File: config.mk
export PLATFORM = asap7
export DESIGN_NAME = dotp_sched
export DESIGN_NICKNAME = d
export VERILOG_FILES = /design/src/rtl/dotp_pkg.sv /design/src/rtl/dotp_rr_arb.sv /design/src/rtl/dotp_sched.sv
export SDC_FILE = /design/constraint.sdc
export NUM_CORES = 1
export LEC_CHECK = 0
export BUFFER_PORTS_ARGS = -buffer_cell BUFx2_ASAP7_75t_R
export CAP_MARGIN = 10
export CORE_AREA = 1.2 1.2 45.3 45.5
export CORNER = WC
export CTS_CLUSTER_DIAMETER = 50
export DETAILED_ROUTE_END_ITERATION = 8
export DIE_AREA = 0 0 46.5 46.7
export GPL_ROUTABILITY_DRIVEN = 0
export HOLD_SLACK_MARGIN = 6.0
export SYNTH_ARGS = -nofsm -noshare
export SYNTH_HDL_FRONTEND = slang
export SYNTH_SLANG_ARGS = --single-unit
export TNS_END_PERCENT = 1
File: constraint.sdc
# times in ps, capacitances in fF
create_clock -name clk -period 930 [get_ports clk]
set_input_delay 0 -clock clk [delete_from_list [all_inputs] [get_ports clk]]
set_output_delay 0 -clock clk [all_outputs]
set_load 2 [all_outputs]
File: src/rtl/dotp_pkg.sv
// Shared types and helpers for the dot-product scheduler slice.
package dotp_pkg;

    localparam int DOTP_VSIZE = 4;

    typedef logic [31:0]               word_t;
    typedef word_t [DOTP_VSIZE-1:0]    vec_t;

    // Width of a requester index; never narrower than one bit.
    function automatic int clog2_min1(input int n);
        return (n <= 2) ? 1 : $clog2(n);
    endfunction

endpackage

File: src/rtl/dotp_rr_arb.sv
// Round-robin arbiter: one-hot grant to the first request after the last winner.
module dotp_rr_arb
    import dotp_pkg::*;
#(
    parameter  int NREQ = 4,
    localparam int IDW  = clog2_min1(NREQ)
) (
    input  logic            clk,
    input  logic            rst_n,
    input  logic [NREQ-1:0] req,
    input  logic            en,
    output logic [NREQ-1:0] gnt,
    output logic [IDW-1:0]  gnt_idx
);

    logic [IDW-1:0] r_ptr;
    logic [IDW-1:0] w_cand;
    logic           w_found;

    // Search ptr+1 .. ptr (wrapping) for the first asserted request.
    // NOTE: every signal gets a default at the top of always_comb so no path leaves it unassigned (no latch).
    always_comb begin
        gnt     = '0;
        gnt_idx = '0;
        w_found = 1'b0;
        w_cand  = '0;
        for (int i = 1; i <= NREQ; i++) begin
            w_cand = IDW'((int'(r_ptr) + i) % NREQ);
            if (en && !w_found && req[w_cand]) begin
                w_found      = 1'b1;
                gnt[w_cand]  = 1'b1;
                gnt_idx      = w_cand;
            end
        end
    end

    // Pointer follows the winner; starts at NREQ-1 so requester 0 wins first.
    // NOTE: sequential state uses non-blocking assignments so all flops update from pre-edge values.
    always_ff @(posedge clk or negedge rst_n) begin
        if (!rst_n) begin
            r_ptr <= IDW'(NREQ - 1);
        end else if (|gnt) begin
            r_ptr <= gnt_idx;
        end
    end

endmodule

File: src/rtl/dotp_sched.sv
// Scheduler sharing one fixed-latency FP32 dot-product engine between NREQ requesters.
// Optional perf counters are built when DOTP_SCHED_PERF_EN is defined.
module dotp_sched
    import dotp_pkg::*;
#(
    parameter  int NREQ       = 4,
    parameter  int VSIZE      = 4,
    parameter  int ENG_LAT    = 4,
    parameter  int FIFO_DEPTH = 8,
    localparam int IDW        = clog2_min1(NREQ)
) (
    input  logic                    clk,
    input  logic                    rst_n,
    input  logic [NREQ-1:0]         req_valid,
    output logic [NREQ-1:0]         req_ready,
    input  logic [NREQ*VSIZE*32-1:0] req_in1,
    input  logic [NREQ*VSIZE*32-1:0] req_in2,
    output logic                    eng_vld,
    output logic [VSIZE*32-1:0]     eng_in1,
    output logic [VSIZE*32-1:0]     eng_in2,
    input  logic [31:0]             eng_result,
    output logic                    rsp_valid,
    input  logic                    rsp_ready,
    output logic [31:0]             rsp_data,
    output logic [IDW-1:0]          rsp_id,
    output logic                    busy
`ifdef DOTP_SCHED_PERF_EN
    ,
    output logic [31:0]             perf_issued,
    output logic [31:0]             perf_stall
`endif
);

    localparam int              OPW      = VSIZE * 32;
    localparam int              AW       = $clog2(FIFO_DEPTH);
    localparam int              CW       = AW + 1;
    localparam logic [CW-1:0]   FULL_CNT = CW'(FIFO_DEPTH);

    logic [OPW-1:0]   w_in1 [NREQ];
    logic [OPW-1:0]   w_in2 [NREQ];
    logic [NREQ-1:0]  w_gnt;
    logic [IDW-1:0]   w_gnt_idx;
    logic             w_grant;
    logic             w_credit_ok;
    logic             w_arb_en;
    int               w_inflight;
    logic             w_push;
    logic             w_pop;

    logic             r_eng_vld;
    logic [OPW-1:0]   r_eng_in1;
    logic [OPW-1:0]   r_eng_in2;
    logic [ENG_LAT-1:0] r_pipe_vld;
    logic [IDW-1:0]   r_pipe_id [ENG_LAT];
    word_t            r_fifo_data [FIFO_DEPTH];
    logic [IDW-1:0]   r_fifo_id   [FIFO_DEPTH];
    logic [AW-1:0]    r_wr_ptr;
    logic [AW-1:0]    r_rd_ptr;
    logic [CW-1:0]    r_fifo_cnt;

    for (genvar g = 0; g < NREQ; g++) begin : g_slice
        assign w_in1[g] = req_in1[g*OPW +: OPW];
        assign w_in2[g] = req_in2[g*OPW +: OPW];
    end

    // Credit counts every op between issue and pop, so the FIFO can always absorb the engine output.
    always_comb begin
        w_inflight = 0;
        for (int i = 0; i < ENG_LAT; i++) begin
            w_inflight += int'(r_pipe_vld[i]);
        end
    end

    assign w_credit_ok = (w_inflight + int'(r_fifo_cnt)) < FIFO_DEPTH;
    // Held off during reset so req_ready reads 0 as soon as rst_n drops.
    assign w_arb_en    = w_credit_ok & rst_n;
    assign w_grant     = |w_gnt;
    assign req_ready   = w_gnt;

    dotp_rr_arb #(.NREQ(NREQ)) u_arb (
        .clk     (clk),
        .rst_n   (rst_n),
        .req     (req_valid),
        .en      (w_arb_en),
        .gnt     (w_gnt),
        .gnt_idx (w_gnt_idx)
    );

    // Register the granted operand pair toward the engine; operands hold when idle.
    always_ff @(posedge clk or negedge rst_n) begin
        if (!rst_n) begin
            r_eng_vld <= 1'b0;
            r_eng_in1 <= '0;
            r_eng_in2 <= '0;
        end else begin
            r_eng_vld <= w_grant;
            if (w_grant) begin
                r_eng_in1 <= w_in1[w_gnt_idx];
                r_eng_in2 <= w_in2[w_gnt_idx];
            end
        end
    end

    assign eng_vld = r_eng_vld;
    assign eng_in1 = r_eng_in1;
    assign eng_in2 = r_eng_in2;

    // Valid bits of the ID pipe track ops inside the engine; reset drops them all.
    always_ff @(posedge clk or negedge rst_n) begin
        if (!rst_n) begin
            r_pipe_vld <= '0;
        end else begin
            for (int i = ENG_LAT - 1; i > 0; i--) begin
                r_pipe_vld[i] <= r_pipe_vld[i-1];
            end
            r_pipe_vld[0] <= w_grant;
        end
    end

    // Requester IDs ride alongside the valid bits; the valid bit qualifies them.
    // NOTE: data-only storage (ID pipe, FIFO array) has no reset; valid bits and pointers make stale contents invisible.
    always_ff @(posedge clk) begin
        for (int i = ENG_LAT - 1; i > 0; i--) begin
            r_pipe_id[i] <= r_pipe_id[i-1];
        end
        r_pipe_id[0] <= w_gnt_idx;
    end

    assign w_push = r_pipe_vld[ENG_LAT-1];
    assign w_pop  = rsp_valid & rsp_ready;

    // Capture the engine result with its requester ID as the op leaves the pipe.
    always_ff @(posedge clk) begin
        if (w_push) begin
            r_fifo_data[r_wr_ptr] <= eng_result;
            r_fifo_id[r_wr_ptr]   <= r_pipe_id[ENG_LAT-1];
        end
    end

    // FIFO pointers and occupancy; push+pop together leave the count unchanged.
    always_ff @(posedge clk or negedge rst_n) begin
        if (!rst_n) begin
            r_wr_ptr   <= '0;
            r_rd_ptr   <= '0;
            r_fifo_cnt <= '0;
        end else begin
            if (w_push) r_wr_ptr <= r_wr_ptr + 1'b1;
            if (w_pop)  r_rd_ptr <= r_rd_ptr + 1'b1;
            case ({w_push, w_pop})
                2'b10:   r_fifo_cnt <= r_fifo_cnt + 1'b1;
                2'b01:   r_fifo_cnt <= r_fifo_cnt - 1'b1;
                default: r_fifo_cnt <= r_fifo_cnt;
            endcase
        end
    end

    assign rsp_valid = (r_fifo_cnt != '0);
    assign rsp_data  = rsp_valid ? r_fifo_data[r_rd_ptr] : '0;
    assign rsp_id    = rsp_valid ? r_fifo_id[r_rd_ptr]   : '0;
    assign busy      = (|r_pipe_vld) | rsp_valid;

`ifdef DOTP_SCHED_PERF_EN
    // Count grants, and cycles where a request waits only because credit is exhausted.
    always_ff @(posedge clk or negedge rst_n) begin
        if (!rst_n) begin
            perf_issued <= '0;
            perf_stall  <= '0;
        end else begin
            if (w_grant)                     perf_issued <= perf_issued + 1'b1;
            if (|req_valid && !w_credit_ok)  perf_stall  <= perf_stall + 1'b1;
        end
    end
`else
    // Build without performance counters: no ports, no counter state.
`endif

    a_no_overflow: assert property (@(posedge clk) disable iff (!rst_n)
        !(w_push && !w_pop && r_fifo_cnt == FULL_CNT));

endmodule
==> Yosys cells after proc, flatten, opt, wreduce, memory -nomap -nowiden <==
Memory sizes are Yosys's and may differ from the RTL's.
Cells that the tools add are included.
{ "classes": {"bitwise_logic": 7, "addsub": 12, "n_mux": 38, "n_eq_ne": 2, "magnitude_cmp": 10, "reduce_logical": 18} }
{ "op_table": {"columns": ["operator", "count"], "rows": [
  ["$bmux W128 S2", 2],
  ["$mux W128", 4],
  ["$mux W32", 1],
  ["$mux W4", 4],
  ["$mux W1", 13],
  ["$lt A2 B3 Y1 const B", 4],
  ["$or A4 B4 Y4", 3],
  ["$logic_and A1 B1 Y1", 11],
  ["$mux W2", 5],
  ["$bmux W1 S2", 4],
  ["$demux W1 S2", 4],
  ["$ge A2 B1 Y1 const B", 4],
  ["$pmux W4 S2", 1],
  ["$reduce_or A4 Y1", 2],
  ["$add A3 B1 Y3 const B", 2],
  ["$add A4 B4 Y5", 1],
  ["$lt A5 B4 Y1 const B", 1],
  ["$add A2 B1 Y2 const B", 2],
  ["$add A2 B2 Y2 const B", 2],
  ["$add A3 B1 Y4", 1],
  ["$add A4 B1 Y4 const B", 1],
  ["$reduce_bool A4 Y1", 1],
  ["$sub A4 B1 Y4 const B", 1],
  ["$add A2 B1 Y3", 1],
  ["other kinds (9)", 12]
]} }
{ "word_totals": {"input_bits": 1063, "ram_bits": 280, "ff_bits": 273, "elab_cells": 98, "n_memories": 3, "out_inout_bits": 297} }
{ "mem_list": {"columns": ["name", "words", "width", "rd", "rd_clocked_by_memory_dff", "write_ports", "line_no", "text"], "rows": [
  ["r_fifo_data", 8, 32, 1, 0, 1, "dotp_sched.sv:55", "word_t r_fifo_data [FIFO_DEPTH];"],
  ["r_fifo_id", 8, 2, 1, 0, 1, "dotp_sched.sv:56", "logic [IDW-1:0] r_fifo_id [FIFO_DEPTH];"],
  ["r_pipe_id", 4, 2, 4, 0, 4, "dotp_sched.sv:54", "logic [IDW-1:0] r_pipe_id [ENG_LAT];"]
]} }

==> Logic depth before layout (Yosys ltp) <==
Gate-level depths: netlist of the first run.
{ "logic_depth": {"word_depth": 24, "depth_mapped": 14, "mapped_depth_nobuf": 11} }

==> By module <==
A second synthesis of the first run with hierarchy kept.
{ "unflattened": {"hier_cells": 4341, "hier_area_um2": 504.716} }
{ "modules_own_cells": {"columns": ["mod", "cells_each", "n_inst", "area_each_um2", "seq_area_each_um2"], "rows": [
  ["dotp_sched", 4281, 1, 498.301, 184.000],
  ["dotp_rr_arb", 60, 1, 6.415, 0.758]
]} }

==> Least setup slack after synthesis of the first run <==
Ideal clock, no wire load.
{ "synth_path": {"path_type": "register to register", "from": "reg r_pipe_vld[3]", "to": "reg r_eng_in2[100], in the netlist eng_in2[100]", "path_stages_with_launch": 14, "path_slack_ps": 158.9, "setup_ps": 34.4, "synth_period_minus_slack_ps": 771.1, "arrival_ps": 736.7, "path_buffers": 3, "cell_sequence": "DFFASRHQNx1 -> BUFx2 -> INVx1 -> FAx1 -> OA22x2 -> AOI221x1 -> AO211x2 -> AO21x1 -> AND5x1 -> AO211x2 -> BUFx2 -> BUFx2 -> AND3x1 -> AO31x2"} }
{ "synth_via": {"elab_chain_len": 22, "word_cells_on_any_way": 33, "classes_between": "add/sub (2); order compare (1); mux (14); bitwise (5); reduce/logical (11)"} }
{ "synth_lines": {"columns": ["item", "line_no", "text"], "rows": [
  ["start, declared", "dotp_sched.sv:53", "logic [ENG_LAT-1:0] r_pipe_vld;"],
  ["start signal, assigned by index", "dotp_sched.sv:114", "r_pipe_vld[i] <= r_pipe_vld[i-1];"],
  ["$add A3 B1 Y4 (*)", "dotp_sched.sv:70", "w_inflight += int'(r_pipe_vld[i]);"],
  ["$add A4 B4 Y5 (*)", "dotp_sched.sv:74", "assign w_credit_ok = (w_inflight + int'(r_fifo_cnt)) < FIFO_DEPTH;"],
  ["$lt A5 B4 Y1 (*)", "dotp_sched.sv:74", null],
  ["$and A1 B1 Y1 (*)", "dotp_sched.sv:76", "assign w_arb_en = w_credit_ok & rst_n;"],
  ["$logic_and A1 B1 Y1", "dotp_rr_arb.sv:29", "if (en && !w_found && req[w_cand]) begin"],
  ["$mux W1", "dotp_rr_arb.sv:29", null],
  ["$logic_not A1 Y1", "dotp_rr_arb.sv:29", null],
  ["$logic_and A1 B1 Y1 (2 in series)", "dotp_rr_arb.sv:29", null],
  ["[... 2 more ...]", null, null],
  ["$logic_and A1 B1 Y1 (2 in series)", "dotp_rr_arb.sv:29", null],
  ["$mux W1", "dotp_rr_arb.sv:29", null],
  ["$logic_not A1 Y1", "dotp_rr_arb.sv:29", null],
  ["$logic_and A1 B1 Y1 (2 in series)", "dotp_rr_arb.sv:29", null],
  ["$mux W2", "dotp_rr_arb.sv:29", null],
  ["$not A2 Y3 (implied by the code)", "dotp_sched.sv:99", "r_eng_in2 <= w_in2[w_gnt_idx];"],
  ["$bmux W128 S2", "dotp_sched.sv:99", null],
  ["$mux W128 (implied by the code) (2 in series)", "dotp_sched.sv:99", null],
  ["end signal, assigned", "dotp_sched.sv:99", null],
  ["end, declared", "dotp_sched.sv:52", "logic [OPW-1:0] r_eng_in2;"]
]} }
Every way passes the cells marked *; elsewhere a longest branch is shown, timed or not. The select of a mux whose other input is x is not followed.
A chain may end at the register's enable or synchronous reset.

==> Final worst setup path of the first run <==
{ "layout_path": {"from": "reg r_pipe_vld[3]", "to": "reg r_eng_in1[8], in the netlist eng_in1[8]"} }
{ "layout_via": {"elab_chain_len": 22, "word_cells_on_any_way": 33, "classes_between": "add/sub (2); order compare (1); mux (14); bitwise (5); reduce/logical (11)"} }
{ "layout_lines": {"columns": ["item", "line_no", "text"], "rows": [
  ["$add A3 B1 Y4 (*)", "dotp_sched.sv:70", null],
  ["$add A4 B4 Y5 (*)", "dotp_sched.sv:74", null],
  ["$lt A5 B4 Y1 (*)", "dotp_sched.sv:74", null],
  ["$and A1 B1 Y1 (*)", "dotp_sched.sv:76", null],
  ["$logic_and A1 B1 Y1", "dotp_rr_arb.sv:29", null],
  ["$mux W1", "dotp_rr_arb.sv:29", null],
  ["$logic_not A1 Y1", "dotp_rr_arb.sv:29", null],
  ["$logic_and A1 B1 Y1 (2 in series)", "dotp_rr_arb.sv:29", null],
  ["[... 2 more ...]", null, null],
  ["$logic_and A1 B1 Y1 (2 in series)", "dotp_rr_arb.sv:29", null],
  ["$mux W1", "dotp_rr_arb.sv:29", null],
  ["$logic_not A1 Y1", "dotp_rr_arb.sv:29", null],
  ["$logic_and A1 B1 Y1 (2 in series)", "dotp_rr_arb.sv:29", null],
  ["$mux W2", "dotp_rr_arb.sv:29", null],
  ["$not A2 Y3 (implied by the code)", "dotp_sched.sv:98", "r_eng_in1 <= w_in1[w_gnt_idx];"],
  ["$bmux W128 S2", "dotp_sched.sv:98", null],
  ["$mux W128 (implied by the code) (2 in series)", "dotp_sched.sv:98", null],
  ["end signal, assigned", "dotp_sched.sv:98", null],
  ["end, declared", "dotp_sched.sv:51", "logic [OPW-1:0] r_eng_in1;"]
]} }
Marked as above.

==> results of run 1 <==
-- what timing repair did --
action                                  in CTS  in global routing
endpoints found under the hold margin      688                256
endpoints found under the setup margin       0                141
hold buffers                              1153                687
resized for setup                            0                 14
-- Yosys cell counts (2+ instances only) --
cell type	number	area, sq um
AND3x1	300	26.2
BUFx4	3	0.306
OA22x2	2	0.292
NAND2x1	161	14.1
AO31x2	256	59.7
INVx1	426	18.6
BUFx3	24	2.10
XOR2x2	2	0.321
NAND2x2	2	0.292
OA211x2	145	16.9
DFFHQNx1	280	81.6
AO21x1	266	23.3
NOR2x1	262	22.9
FAx1	2	0.408
AO211x2	7	1.63
OA21x2	23	2.35
AND5x1	2	0.233
DFFASRHQNx1	272	103
BUFx4f	3	0.350
BUFx2	407	29.7
AOI21x1	4	0.467
AO221x1	513	74.8
OR4x1	2	0.204
OR3x1	78	6.82
AND2x2	522	45.7
OR2x2	2	0.175
XNOR2x2	6	0.962
-- worst max path at each step --
stage,end,depth (start not counted)
floorplan,eng_in2[100]$_DFFE_PN0P_,13
global placement,eng_in1[119]$_DFFE_PN0P_,12
detailed placement,eng_in1[119]$_DFFE_PN0P_,12
CTS,eng_in1[119]$_DFFE_PN0P_,13
global route,eng_in1[8]$_DFFE_PN0P_,14
finish,eng_in1[8]$_DFFE_PN0P_,14
-- flip-flops by register name (all words and copies together), names as in the netlist --
| name | flops |
|---|---|
| u_arb.r_ptr | 2 |
| r_fifo_data | 256 |
| eng_in1 | 128 |
| r_fifo_cnt | 4 |
| r_fifo_id | 16 |
| r_pipe_vld | 4 |
| r_wr_ptr | 3 |
| r_rd_ptr | 3 |
| r_pipe_id | 8 |
| eng_in2 | 128 |
-- worst register-to-register path: cells and delay by family, from the launching register on --
kind	cells	stage delay (ps)
adders and majority gates	1	82
AOI/OAI and AO/OA	6	270
buffers and inverters	5	298
and+or+nand+nor	2	135
DFF	1	94
-- layout by cell type, fill, tap and decap left out, types with 3 or more instances in the layout --
cell type and instances:
BUFx10 3, BUFx2 3251, NAND2x1 161, AO221x1 508, AO31x2 256, INVx3 4
AND3x1 300, BUFx6f 27, BUFx16f 5, DFFASRHQNx1 272, OR3x1 78, BUFx8 5
BUFx4f 4, AO21x1 264, AO221x2 5, AOI21x1 4, AO211x2 7, BUFx24 33
INVx6 4, DFFHQNx1 280, BUFx3 15, AND2x2 522, XNOR2x2 6, OA211x2 145
BUFx5 21, TIEHIx1 272, OA21x2 23, INVx1 424, NOR2x1 262
-- layer usage --
metal  vias up  GRT usage [%]
M7           -              0
M6          12          0.557
M5          84           5.58
M4        1429           14.9
M3        7178           23.9
M2       30500           30.0
M1       20200              -
-- cell families after synthesis --
logic type	after synthesis	share of synthesized area (%)
AOI/OAI and AO/OA	1218	33.6
xor gates and xnor gates	8	0.240
adders and majority gates	2	0.0764
buffers and inverters	865	9.59
DFF	552	34.6
other	1	0.00819
and+or+nand+nor	1332	21.9
-- power breakdown --
| part | total [mW] | switching [mW] | internal, mW |
|---|---|---|---|
| combinational | 4.49 | 2.14 | 2.35 |
| clock | 0.579 | 0.230 | 0.348 |
| sequential | 1.23 | 0.149 | 1.08 |
| total | 6.29 | 2.51 | 3.77 |
-- layout make-up --
type,count,area (sq um)
multi-input cells,2560,298
inverters,427,18.8
flip-flops and latches,552,185
fillers,9265,1150
well taps,408,11.9
tie cells,272,11.9
clock buffers,54,18.0
repair buffers,3311,245
clock inverters,13,2.76
-- metrics by stage --
step / setup WS [ps] / TNS, ps / cell area [sq um]
6_report: 14.0 / 0 / 791
5_1_grt: -11.1 / -142 / 791
4_1_cts: 7.75 / 0 / 741
3_5_place_dp: 41.4 / 0 / 636
3_3_place_gp: 43.8 / 0 / 636
2_1_floorplan: 159 / 0 / 546
==> results by group, run 1 <==
Drt
  • Initial DRT Pass Iterations: 6
  • DR DRC count: 0
  • WL M2: 8510 um
  • Avg WL per Cell: 3.80 um
  • Antenna-violating nets left: 0
  • WL M3: 11000 um
  • WL final: 28900 um
  • Vias: 59400
  • Wire length on M4: 7180 um
  • Initial detailed-routing violation count: 2296
  • Vias per Instance: 7.82

Critical path
  • Data required time of the worst path: 1015 ps
  • CP startpoint: r_pipe_vld[3]$_DFF_PN0_
  • Crit path max-delay cell type: BUFx5
  • Crit path max fanout: 78
  • Worst path max stage delay: 97 ps
  • CP endpoint kind: flip-flop
  • Top Family by Delay on Critical Path: buffers and inverters
  • Reg-to-reg startpoint: r_pipe_vld[3]$_DFF_PN0_
  • CP most frequent cell: BUFx2
  • Worst EP arrival: 1001 ps
  • Startpoint types: flip-flop
  • Reg2reg end: eng_in1[8]$_DFFE_PN0P_
  • Worst path cell trace: INVx1 -> FAx1 -> OA22x2 -> AOI221x1 -> OR4x1 -> AND2x2 -> OA211x2 -> AO21x2 -> INVx6 -> BUFx5 -> AO221x1 -> BUFx2 -> AO31x2 -> BUFx2
  • R2R setup slack: 14 ps
  • Type of the worst setup path: reg2reg
  • Worst Path Buf+Inv: 5
  • FF-to-FF path depth: 14

Outcome
  • Failing checks: max-slew violations
  • Status: finished, violations left

Placement
  • Post-DP HPWL: 22500 um
  • Port-buffer cells: 1359
  • Placed insts: 5690

STA
  • Fmax: 1090 MHz
  • Fin. Hold Viols: 0
  • Skew final: 11.7 ps
  • Period utilization: 98.5%
  • Final count of negative-setup-slack endpoints: 0
  • Max-slew headroom: -18.5%
  • Worst Tran Pin Value: 379 ps
  • Slew Limit Fails: 69
  • Final min period: 916 ps
  • Hold slack: 7.96 ps

Clock tree
  • Worst-Skew Late Latency: 123 ps
  • CTS tree: done
  • Clock buffer depth: 3
  • CTS clk-pin slew, worst paths: 21 ps
  • Root buffer cell: BUFx16f
  • Postcts setup bufs: 0
  • Clock sinks: 552
  • CTS buffer count: 38
  • H-tree levels: 2

Die
  • I/O pins: 1360
  • Die area: 2170 sq um
  • Starting Density: 27.6%
  • CORE AREA: 1940 sq um
  • Die H: 46.7 um
  • Die width: 46.5 um
  • # rows: 163

Layout
  • Ant. Diodes: 0
  • Fin cells: 7597
  • Layout net count: 8227
  • Ratio of cells with drive above 1 in the final layout: 60.6%
  • Area Overhead vs Synth: 48.1%
  • Layout Utilization: 40.9%

Power
  • Pwr dens: 7950 nW/um^2
  • VDD IR max: 2940 uV
  • Static Leak: 8300 nW
  • Overall Power: 6.29 mW

GRT
  • Total grt overflow: 0
  • Vias in the first global route: 47500
  • First-pass GRT wire length: 36900 um
  • Largest net degree at the start of global routing: 112
  • Total GRT Usage: 14.9%

Synthesis
  • Library cells used by synthesis: 33
  • Seq cells post-synth: 552
  • Synthesized cell area: 534 sq um
  • Post-synth ARST share: 49.3%
  • Primary FF master, synth: DFFHQNx1
  • Yosys Warn Count: 1
  • Post-Syn Area per Cell: 0.134 sq um
  • Syn Inst Count: 3978
  • Seq/Total Area, Yosys: 34.6%

Worst hold path
  • Hold Crit Class: in2async

Flow run
  • Max-cap violation count: 0
No activity file was read; power rests on OpenSTA's default activity.
==> inputs of run 2 (changes only) <==
--- a/config.mk
+++ b/config.mk
@@ -7,13 +7,15 @@
 export LEC_CHECK = 0
 export BUFFER_PORTS_ARGS = -buffer_cell BUFx2_ASAP7_75t_R
 export CAP_MARGIN = 10
-export CORE_AREA = 1.2 1.2 45.3 45.5
+export CORE_AREA = 3 3 43.4 43.6
 export CORNER = WC
 export CTS_CLUSTER_DIAMETER = 50
+export CTS_CLUSTER_SIZE = 30
 export DETAILED_ROUTE_END_ITERATION = 8
-export DIE_AREA = 0 0 46.5 46.7
+export DIE_AREA = 0 0 46.4 46.6
 export GPL_ROUTABILITY_DRIVEN = 0
 export HOLD_SLACK_MARGIN = 6.0
+export PLACE_DENSITY_LB_ADDON = 0.05
 export SYNTH_ARGS = -nofsm -noshare
 export SYNTH_HDL_FRONTEND = slang
 export SYNTH_SLANG_ARGS = --single-unit
==> run 2 against run 1 <==
Compared with the run above:
- non-clock buffer count rose by 677
- cell count rose by 8.1%
- first-iteration DRC count fell by 6.0%
- setup slack improved by 2.4 ps
- register-to-register slack improved by 2 ps
- critical endpoint is now eng_in2[89]$_DFFE_PN0P_
- the flow finishes with violations (negative hold slack)
- maximum frequency rose by 0.26%
- utilization rose by 10 points
- sequential power barely moved
- count of clock-buffer cells in the layout fell by 17
- critical path depth did not move
- combinational power rose by 1%
==> results by group, run 2 (same netlist as run 1, synthesis figures left out) <==
Drt
  • WL final: 30300 um (was 28900 um)
  • WL M3: 12400 um (was 11000 um)
  • Vias: 61000 (was 59400)
  • Antenna-violating nets left: 0 (unchanged)
  • Initial detailed-routing violation count: 2159 (was 2296)
  • DR DRC count: 0 (unchanged)
  • Top sig layer: M7
  • Initial DRT Pass Iterations: 6 (unchanged)
  • Wire length on M4: 5630 um (was 7180 um)
  • WL M2: 8850 um (was 8510 um)
  • Avg WL per Cell: 3.69 um (was 3.80 um)
  • Vias per Instance: 7.43 (was 7.82)

Layout
  • Ratio of cells with drive above 1 in the final layout: 63.8% (was 60.6%)
  • Fin area: 828 sq um (was 791 sq um)
  • Layout net count: 8888 (was 8227)
  • Number of flip-flops in the largest register: 256 (unchanged)
  • Ant. Diodes: 0 (unchanged)
  • Biggest register: r_fifo_data (unchanged)
  • Area Overhead vs Synth: 55.0% (was 48.1%)
  • Most frequent cells in the layout: 3916 x BUFx2, 522 x AND2x2, 513 x AO221x1, 424 x INVx1, 300 x AND3x1 (was 3251 x BUFx2, 522 x AND2x2, 508 x AO221x1, 424 x INVx1, 300 x AND3x1)
  • Fillers: 9241 (was 9265)
  • Leading cell type in the layout, fill and taps excluded: BUFx2 (unchanged)

STA
  • Period utilization: 98.2% (was 98.5%)
  • Skew final: 16.2 ps (was 11.7 ps)
  • Worst Tran Pin Value: 293 ps (was 379 ps)
  • Slew Limit Fails: 0 (was 69)
  • RSZ-0062 raised after global routing: yes
  • Final min period: 914 ps (was 916 ps)
  • Max-slew headroom: 8.36% (was -18.5%)
  • Final count of negative-setup-slack endpoints: 0 (unchanged)
  • Fin. Hold Viols: 8 (was 0)
  • Hold slack: -21.9 ps (was 7.96 ps)
  • Fmax: 1090 MHz (about the same)

Flow run
  • Max-cap violation count: 0 (unchanged)

Critical path
  • Type of the worst setup path: reg2reg (unchanged)
  • CP startpoint: r_pipe_vld[3]$_DFF_PN0_ (unchanged)
  • R2R setup slack: 16 ps (was 14 ps)
  • CP endpoint kind: flip-flop (unchanged)
  • Crit path max fanout: 98 (was 78)
  • Reg2reg end: eng_in2[89]$_DFFE_PN0P_ (was eng_in1[8]$_DFFE_PN0P_)
  • Startpoint types: flip-flop (unchanged)
  • Worst EP arrival: 1028 ps (was 1001 ps)
  • Reg-to-reg startpoint: r_pipe_vld[3]$_DFF_PN0_ (unchanged)
  • Data required time of the worst path: 1044 ps (was 1015 ps)
  • End of the critical path: eng_in2[89]$_DFFE_PN0P_ (was eng_in1[8]$_DFFE_PN0P_)
  • FF-to-FF path depth: 14 (unchanged)

Clock tree
  • CTS buffer count: 22 (was 38)
  • CTS clk-pin slew, worst paths: 33 ps (was 21 ps)
  • H-tree levels: 1 (was 2)
  • Clock buffer depth: 3 (unchanged)
  • Worst-Skew Late Latency: 148 ps (was 123 ps)
  • Root buffer cell: BUFx8 (was BUFx16f)
  • Clock sinks: 552 (unchanged)
  • CTS tree: done (unchanged)

Die
  • Starting Density: 32.9% (was 27.6%)
  • Die width: 46.4 um (was 46.5 um)
  • CORE AREA: 1620 sq um (was 1940 sq um)
  • I/O pins: 1360 (unchanged)
  • Die H: 46.6 um (was 46.7 um)
  • Die area: 2160 sq um (was 2170 sq um)
  • # rows: 149 (was 163)

Placement
  • Port-buffer cells: 1359 (unchanged)
  • Post-DP HPWL: 23200 um (was 22500 um)
  • Dpl cell area: 636 sq um (about the same)

GRT
  • Total grt overflow: 0 (unchanged)
  • Vias in the first global route: 46400 (was 47500)
  • Largest net degree at the start of global routing: 99 (was 112)
  • First-pass GRT wire length: 37900 um (was 36900 um)
  • Total GRT Usage: 15.4% (was 14.9%)

Worst hold path
  • Hold Crit Class: in2reg (was in2async)

Power
  • VDD IR max: 3280 uV (was 2940 uV)
  • Static Leak: 8720 nW (was 8300 nW)
  • Pwr dens: 7370 nW/um^2 (was 7950 nW/um^2)

Outcome
  • Failing checks: negative hold slack (was max-slew violations)
  • Status: finished, violations left (unchanged)
[run 2: through the flow]
stage	utilization [%]	total power [mW]	setup TNS [ps]	worst slack (ps)	cells
2_1_floorplan	-	4.11	0	159	4249
3_3_place_gp	39.2	4.83	0	71.8	5657
3_5_place_dp	39.2	4.83	0	74.8	5657
4_1_cts	44.9	5.77	0	4.81	6838
5_1_grt	51.0	6.31	-81.4	-9.12	8210
6_report	51.0	6.11	0	16.4	8210
[run 2: layer usage]
| layer | vias to the layer above | global-route usage (%) |
|---|---|---|
| M1 | 21500 | - |
| M2 | 32000 | 27.8 |
| M3 | 6025 | 25.2 |
| M4 | 1386 | 12.4 |
| M5 | 46 | 11.5 |
| M6 | 16 | 1.02 |
| M7 | - | 0.184 |
[run 2: critical path, stage by stage (launching register included)]
cell and delay [ps]:
DFFASRHQNx1 97, INVx1 45, FAx1 83, OA22x2 47, AOI221x1 39, AO211x2 61
AO21x1 59, OA21x2 78, NAND2x2 30, BUFx3 48, BUFx10 61, AO221x1 82
BUFx2 35, AO31x2 30, BUFx2 25
[run 2: what timing repair did]
action / CTS / global route
hold buffers: 1143 / 1369
hold endpoints to repair: 705 / 263
setup buffers: 0 / 3
setup endpoints to repair: 0 / 29
resized for setup: 0 / 5
[run 2: how the worst min path moves through the flow]
stage	to	start	slack, ps	cells after the start
final	eng_in2[17]$_DFFE_PN0P_	req_in2[273]	-22	5
after global routing	eng_in2[17]$_DFFE_PN0P_	req_in2[273]	-32	5
after CTS	eng_in1[69]$_DFFE_PN0P_	req_in1[453]	-100	3
after detailed placement	eng_in2[24]$_DFFE_PN0P_	rst_n	12	1
after global placement	eng_in2[24]$_DFFE_PN0P_	rst_n	12	1
after floorplan	u_arb.r_ptr[0]$_DFFE_PN1P_	rst_n	-43	0
[run 2: where the power goes]
group,internal [mW],leakage [nW],total [mW],switching (mW)
Combinational,2.40,7050,4.55,2.14
Clock,0.138,170,0.334,0.196
Sequential,1.07,1490,1.22,0.149
[run 2: final cells by class]
cell class	count	area (sq um)	area share (%)
Clock buffer	37	7.96	0.961
Clock inverter	1	0.408	0.0493
Inverter	427	18.8	2.27
Multi-Input combinational cell	2560	298	36.0
Sequential cell	552	185	22.3
Tap cell	373	10.9	1.31
Tie cell	272	11.9	1.44
Timing Repair Buffer	3988	295	35.6
==> inputs of run 3 (changes only) <==
--- a/config.mk
+++ b/config.mk
@@ -7,15 +7,16 @@
 export LEC_CHECK = 0
 export BUFFER_PORTS_ARGS = -buffer_cell BUFx2_ASAP7_75t_R
 export CAP_MARGIN = 10
-export CORE_AREA = 3 3 43.4 43.6
+export CORE_AREA = 1 1 45.1 45.3
 export CORNER = WC
 export CTS_CLUSTER_DIAMETER = 50
 export CTS_CLUSTER_SIZE = 30
 export DETAILED_ROUTE_END_ITERATION = 8
-export DIE_AREA = 0 0 46.4 46.6
+export DIE_AREA = 0 0 46.1 46.3
 export GPL_ROUTABILITY_DRIVEN = 0
 export HOLD_SLACK_MARGIN = 6.0
 export PLACE_DENSITY_LB_ADDON = 0.05
+export SLEW_MARGIN = 20
 export SYNTH_ARGS = -nofsm -noshare
 export SYNTH_HDL_FRONTEND = slang
 export SYNTH_SLANG_ARGS = --single-unit
==> run 3 against run 2 <==
Compared with the run above:
- the flow now finishes without violations
- worst hold slack gained 36 ps
- sequential share of layout area up 0.80 points
- clock skew down 2.6 ps
- sequential power hardly changed
- critical path type unchanged
- largest cell class unchanged
==> results by group, run 3 (same netlist as run 1, synthesis figures left out) <==
GRT
  • First-pass GRT wire length: 36400 um (was 37900 um)
  • Largest net degree at the start of global routing: 88 (was 99)
  • Vias in the first global route: 46200 (was 46400)
  • Total GRT Usage: 15.0% (was 15.4%)
  • Total grt overflow: 0 (unchanged)

Clock tree
  • Root buffer cell: BUFx16f (was BUFx8)
  • CTS clk-pin slew, worst paths: 31 ps (was 33 ps)
  • H-tree levels: 1 (unchanged)
  • CTS tree: done (unchanged)
  • Worst-Skew Late Latency: 123 ps (was 148 ps)
  • Clock sinks: 552 (unchanged)
  • CTS buffer count: 22 (unchanged)
  • Clock buffer depth: 3 (unchanged)

Critical path
  • Type of the worst setup path: reg2reg (unchanged)
  • CP Depth: 15 (was 14)
  • Worst path max stage delay: 95 ps (was 97 ps)
  • Worst path cell trace: INVx1 -> FAx1 -> OA22x2 -> AOI221x1 -> OR4x1 -> AND2x2 -> OA211x2 -> AO21x2 -> INVx6 -> BUFx6f -> AO221x1 -> BUFx2 -> AO31x2 -> BUFx2 -> BUFx2 (was INVx1 -> FAx1 -> OA22x2 -> AOI221x1 -> AO211x2 -> AO21x1 -> OA21x2 -> NAND2x2 -> BUFx3 -> BUFx10 -> AO221x1 -> BUFx2 -> AO31x2 -> BUFx2)
  • CP most frequent cell: BUFx2 (unchanged)
  • CP endpoint kind: flip-flop (unchanged)
  • Crit path max-delay cell type: DFFASRHQNx1 (unchanged)
  • Data required time of the worst path: 1027 ps (was 1044 ps)
  • FF-to-FF path depth: 15 (was 14)
  • Top Family by Delay on Critical Path: compound AO/OA/AOI/OAI gates (unchanged)
  • Crit path max fanout: 52 (was 98)
  • Startpoint types: flip-flop (unchanged)
  • Worst EP arrival: 997 ps (was 1028 ps)
  • Worst Path Buf+Inv: 6 (was 5)

Drt
  • Vias per Instance: 7.37 (was 7.43)
  • Avg WL per Cell: 3.62 um (was 3.69 um)
  • Vias: 57200 (was 61000)
  • DR DRC count: 0 (unchanged)
  • Initial detailed-routing violation count: 1874 (was 2159)
  • WL final: 28100 um (was 30300 um)
  • Initial DRT Pass Iterations: 6 (unchanged)
  • Antenna-violating nets left: 0 (unchanged)

Layout
  • Area Overhead vs Synth: 49.6% (was 55.0%)
  • Most frequent cells in the layout: 3416 x BUFx2, 522 x AND2x2, 513 x AO221x1, 424 x INVx1, 300 x AND3x1 (was 3916 x BUFx2, 522 x AND2x2, 513 x AO221x1, 424 x INVx1, 300 x AND3x1)
  • Ant. Diodes: 0 (unchanged)
  • Number of flip-flops in the largest register: 256 (unchanged)
  • Ratio of cells with drive above 1 in the final layout: 61.4% (was 63.8%)
  • Leading cell type in the layout, fill and taps excluded: BUFx2 (unchanged)
  • Layout net count: 8401 (was 8888)
  • Biggest register: r_fifo_data (unchanged)

Die
  • Starting Density: 27.5% (was 32.9%)
  • Die H: 46.3 um (was 46.6 um)
  • Die width: 46.1 um (was 46.4 um)
  • Die area: 2130 sq um (was 2160 sq um)
  • CORE AREA: 1940 sq um (was 1620 sq um)
  • # rows: 163 (was 149)
  • I/O pins: 1360 (unchanged)

Power
  • Static Leak: 8430 nW (was 8720 nW)
  • Overall Power: 6.17 mW (was 6.11 mW)
  • VDD IR max: 2930 uV (was 3280 uV)
  • Pwr dens: 7720 nW/um^2 (was 7370 nW/um^2)

Placement
  • Post-place setup slack: 95.5 ps (was 74.8 ps)
  • Post-DP HPWL: 21400 um (was 23200 um)
  • Port-buffer cells: 1359 (unchanged)

STA
  • Setup ws final: 29.5 ps (was 16.4 ps)
  • Max-slew headroom: 22.9% (was 8.36%)
  • Period utilization: 96.8% (was 98.2%)
  • Slew Limit Fails: 0 (unchanged)
  • Fin. Hold Viols: 0 (was 8)
  • Setup_tns: 0 ps (unchanged)
  • Final min period: 901 ps (was 914 ps)
  • Skew final: 13.6 ps (was 16.2 ps)
  • Final count of negative-setup-slack endpoints: 0 (unchanged)
  • Worst Tran Pin Value: 247 ps (was 293 ps)
  • RSZ-0062 raised after global routing: no (was yes)
  • Fmax: 1110 MHz (was 1090 MHz)

Outcome
  • Status: finished clean (was finished, violations left)

Flow run
  • Max-cap violation count: 0 (unchanged)

Worst hold path
  • Worst hold stages: 6 (was 5)
  • Hold Crit Class: in2reg (unchanged)
==> run 3: changes by cell type in the layout (fill, tap and decap cells not counted), sizes merged <==
| cell | delta |
|---|---|
| CKINVDC | +1 |
| BUF | -489 |
==> run 3: area by class of cell <==
cell class | instances | area [sq um]
clock buffer | 35 | 10.2
clock inverter | 2 | 0.787
inverter | 427 | 18.8
fill | 11100 | 1140
tie | 272 | 11.9
timing repair buffer | 3501 | 263
tap | 408 | 11.9
multi-input combinational | 2560 | 298
sequential | 552 | 185
==> run 3: through the flow <==
step	util (%)	hold WS, ps	area (sq um)	cells
2_1_floorplan	-	-42.8	546	4249
3_3_place_gp	32.9	8.54	637	5689
3_5_place_dp	32.9	8.57	638	5693
4_1_cts	37.8	-61.9	733	6879
5_1_grt	41.2	5.83	799	7757
6_report	41.2	13.6	799	7757
==> run 3: worst reg2reg max path: cells and delay by family (launching register included) <==
family,cells,stage delay (ps)
flops,1,95
simple gates,2,136
compound gates,6,330
buf+inv,6,229
fa+ha+maj,1,85
==> run 3: power by group <==
part	leakage, nW	internal, mW	total [mW]	switching [mW]
clock	231	0.193	0.392	0.199
combinational	6710	2.41	4.56	2.14
sequential	1490	1.08	1.22	0.145
total	8430	3.68	6.17	2.48
==> run 3: metal layers <==
layer | routed length [um] | global-route usage (%)
M2 | 10100 | 32.3
M3 | 11200 | 24.7
M4 | 4320 | 9.82
M5 | 2390 | 7.78
M6 | 72 | 0.594
M7 | 3 | 0
==> run 3: timing repair <==
item	4_1_cts	5_1_grt
hold buffers	1149	867
setup endpoints to repair	0	11
gates resized for setup	0	3
setup buffers	0	0
endpoints found under the hold margin	650	262
==> run 3: worst paths after layout <==
path | slack (ps) | end | start
min in group asynchronous | 41 | eng_in2[39]$_DFFE_PN0P_ | rst_n
worst max-delay path | 29 | eng_in1[99]$_DFFE_PN0P_ | r_pipe_vld[3]$_DFF_PN0_
worst min register to register | 58 | r_pipe_id[2][0]$_DFF_P_ | r_pipe_id[1][0]$_DFF_P_
max in group asynchronous | 446 | eng_in1[50]$_DFFE_PN0P_ | rst_n
worst max register to register | 29 | eng_in1[99]$_DFFE_PN0P_ | r_pipe_vld[3]$_DFF_PN0_
worst min-delay path | 14 | eng_in1[27]$_DFFE_PN0P_ | req_in1[27]
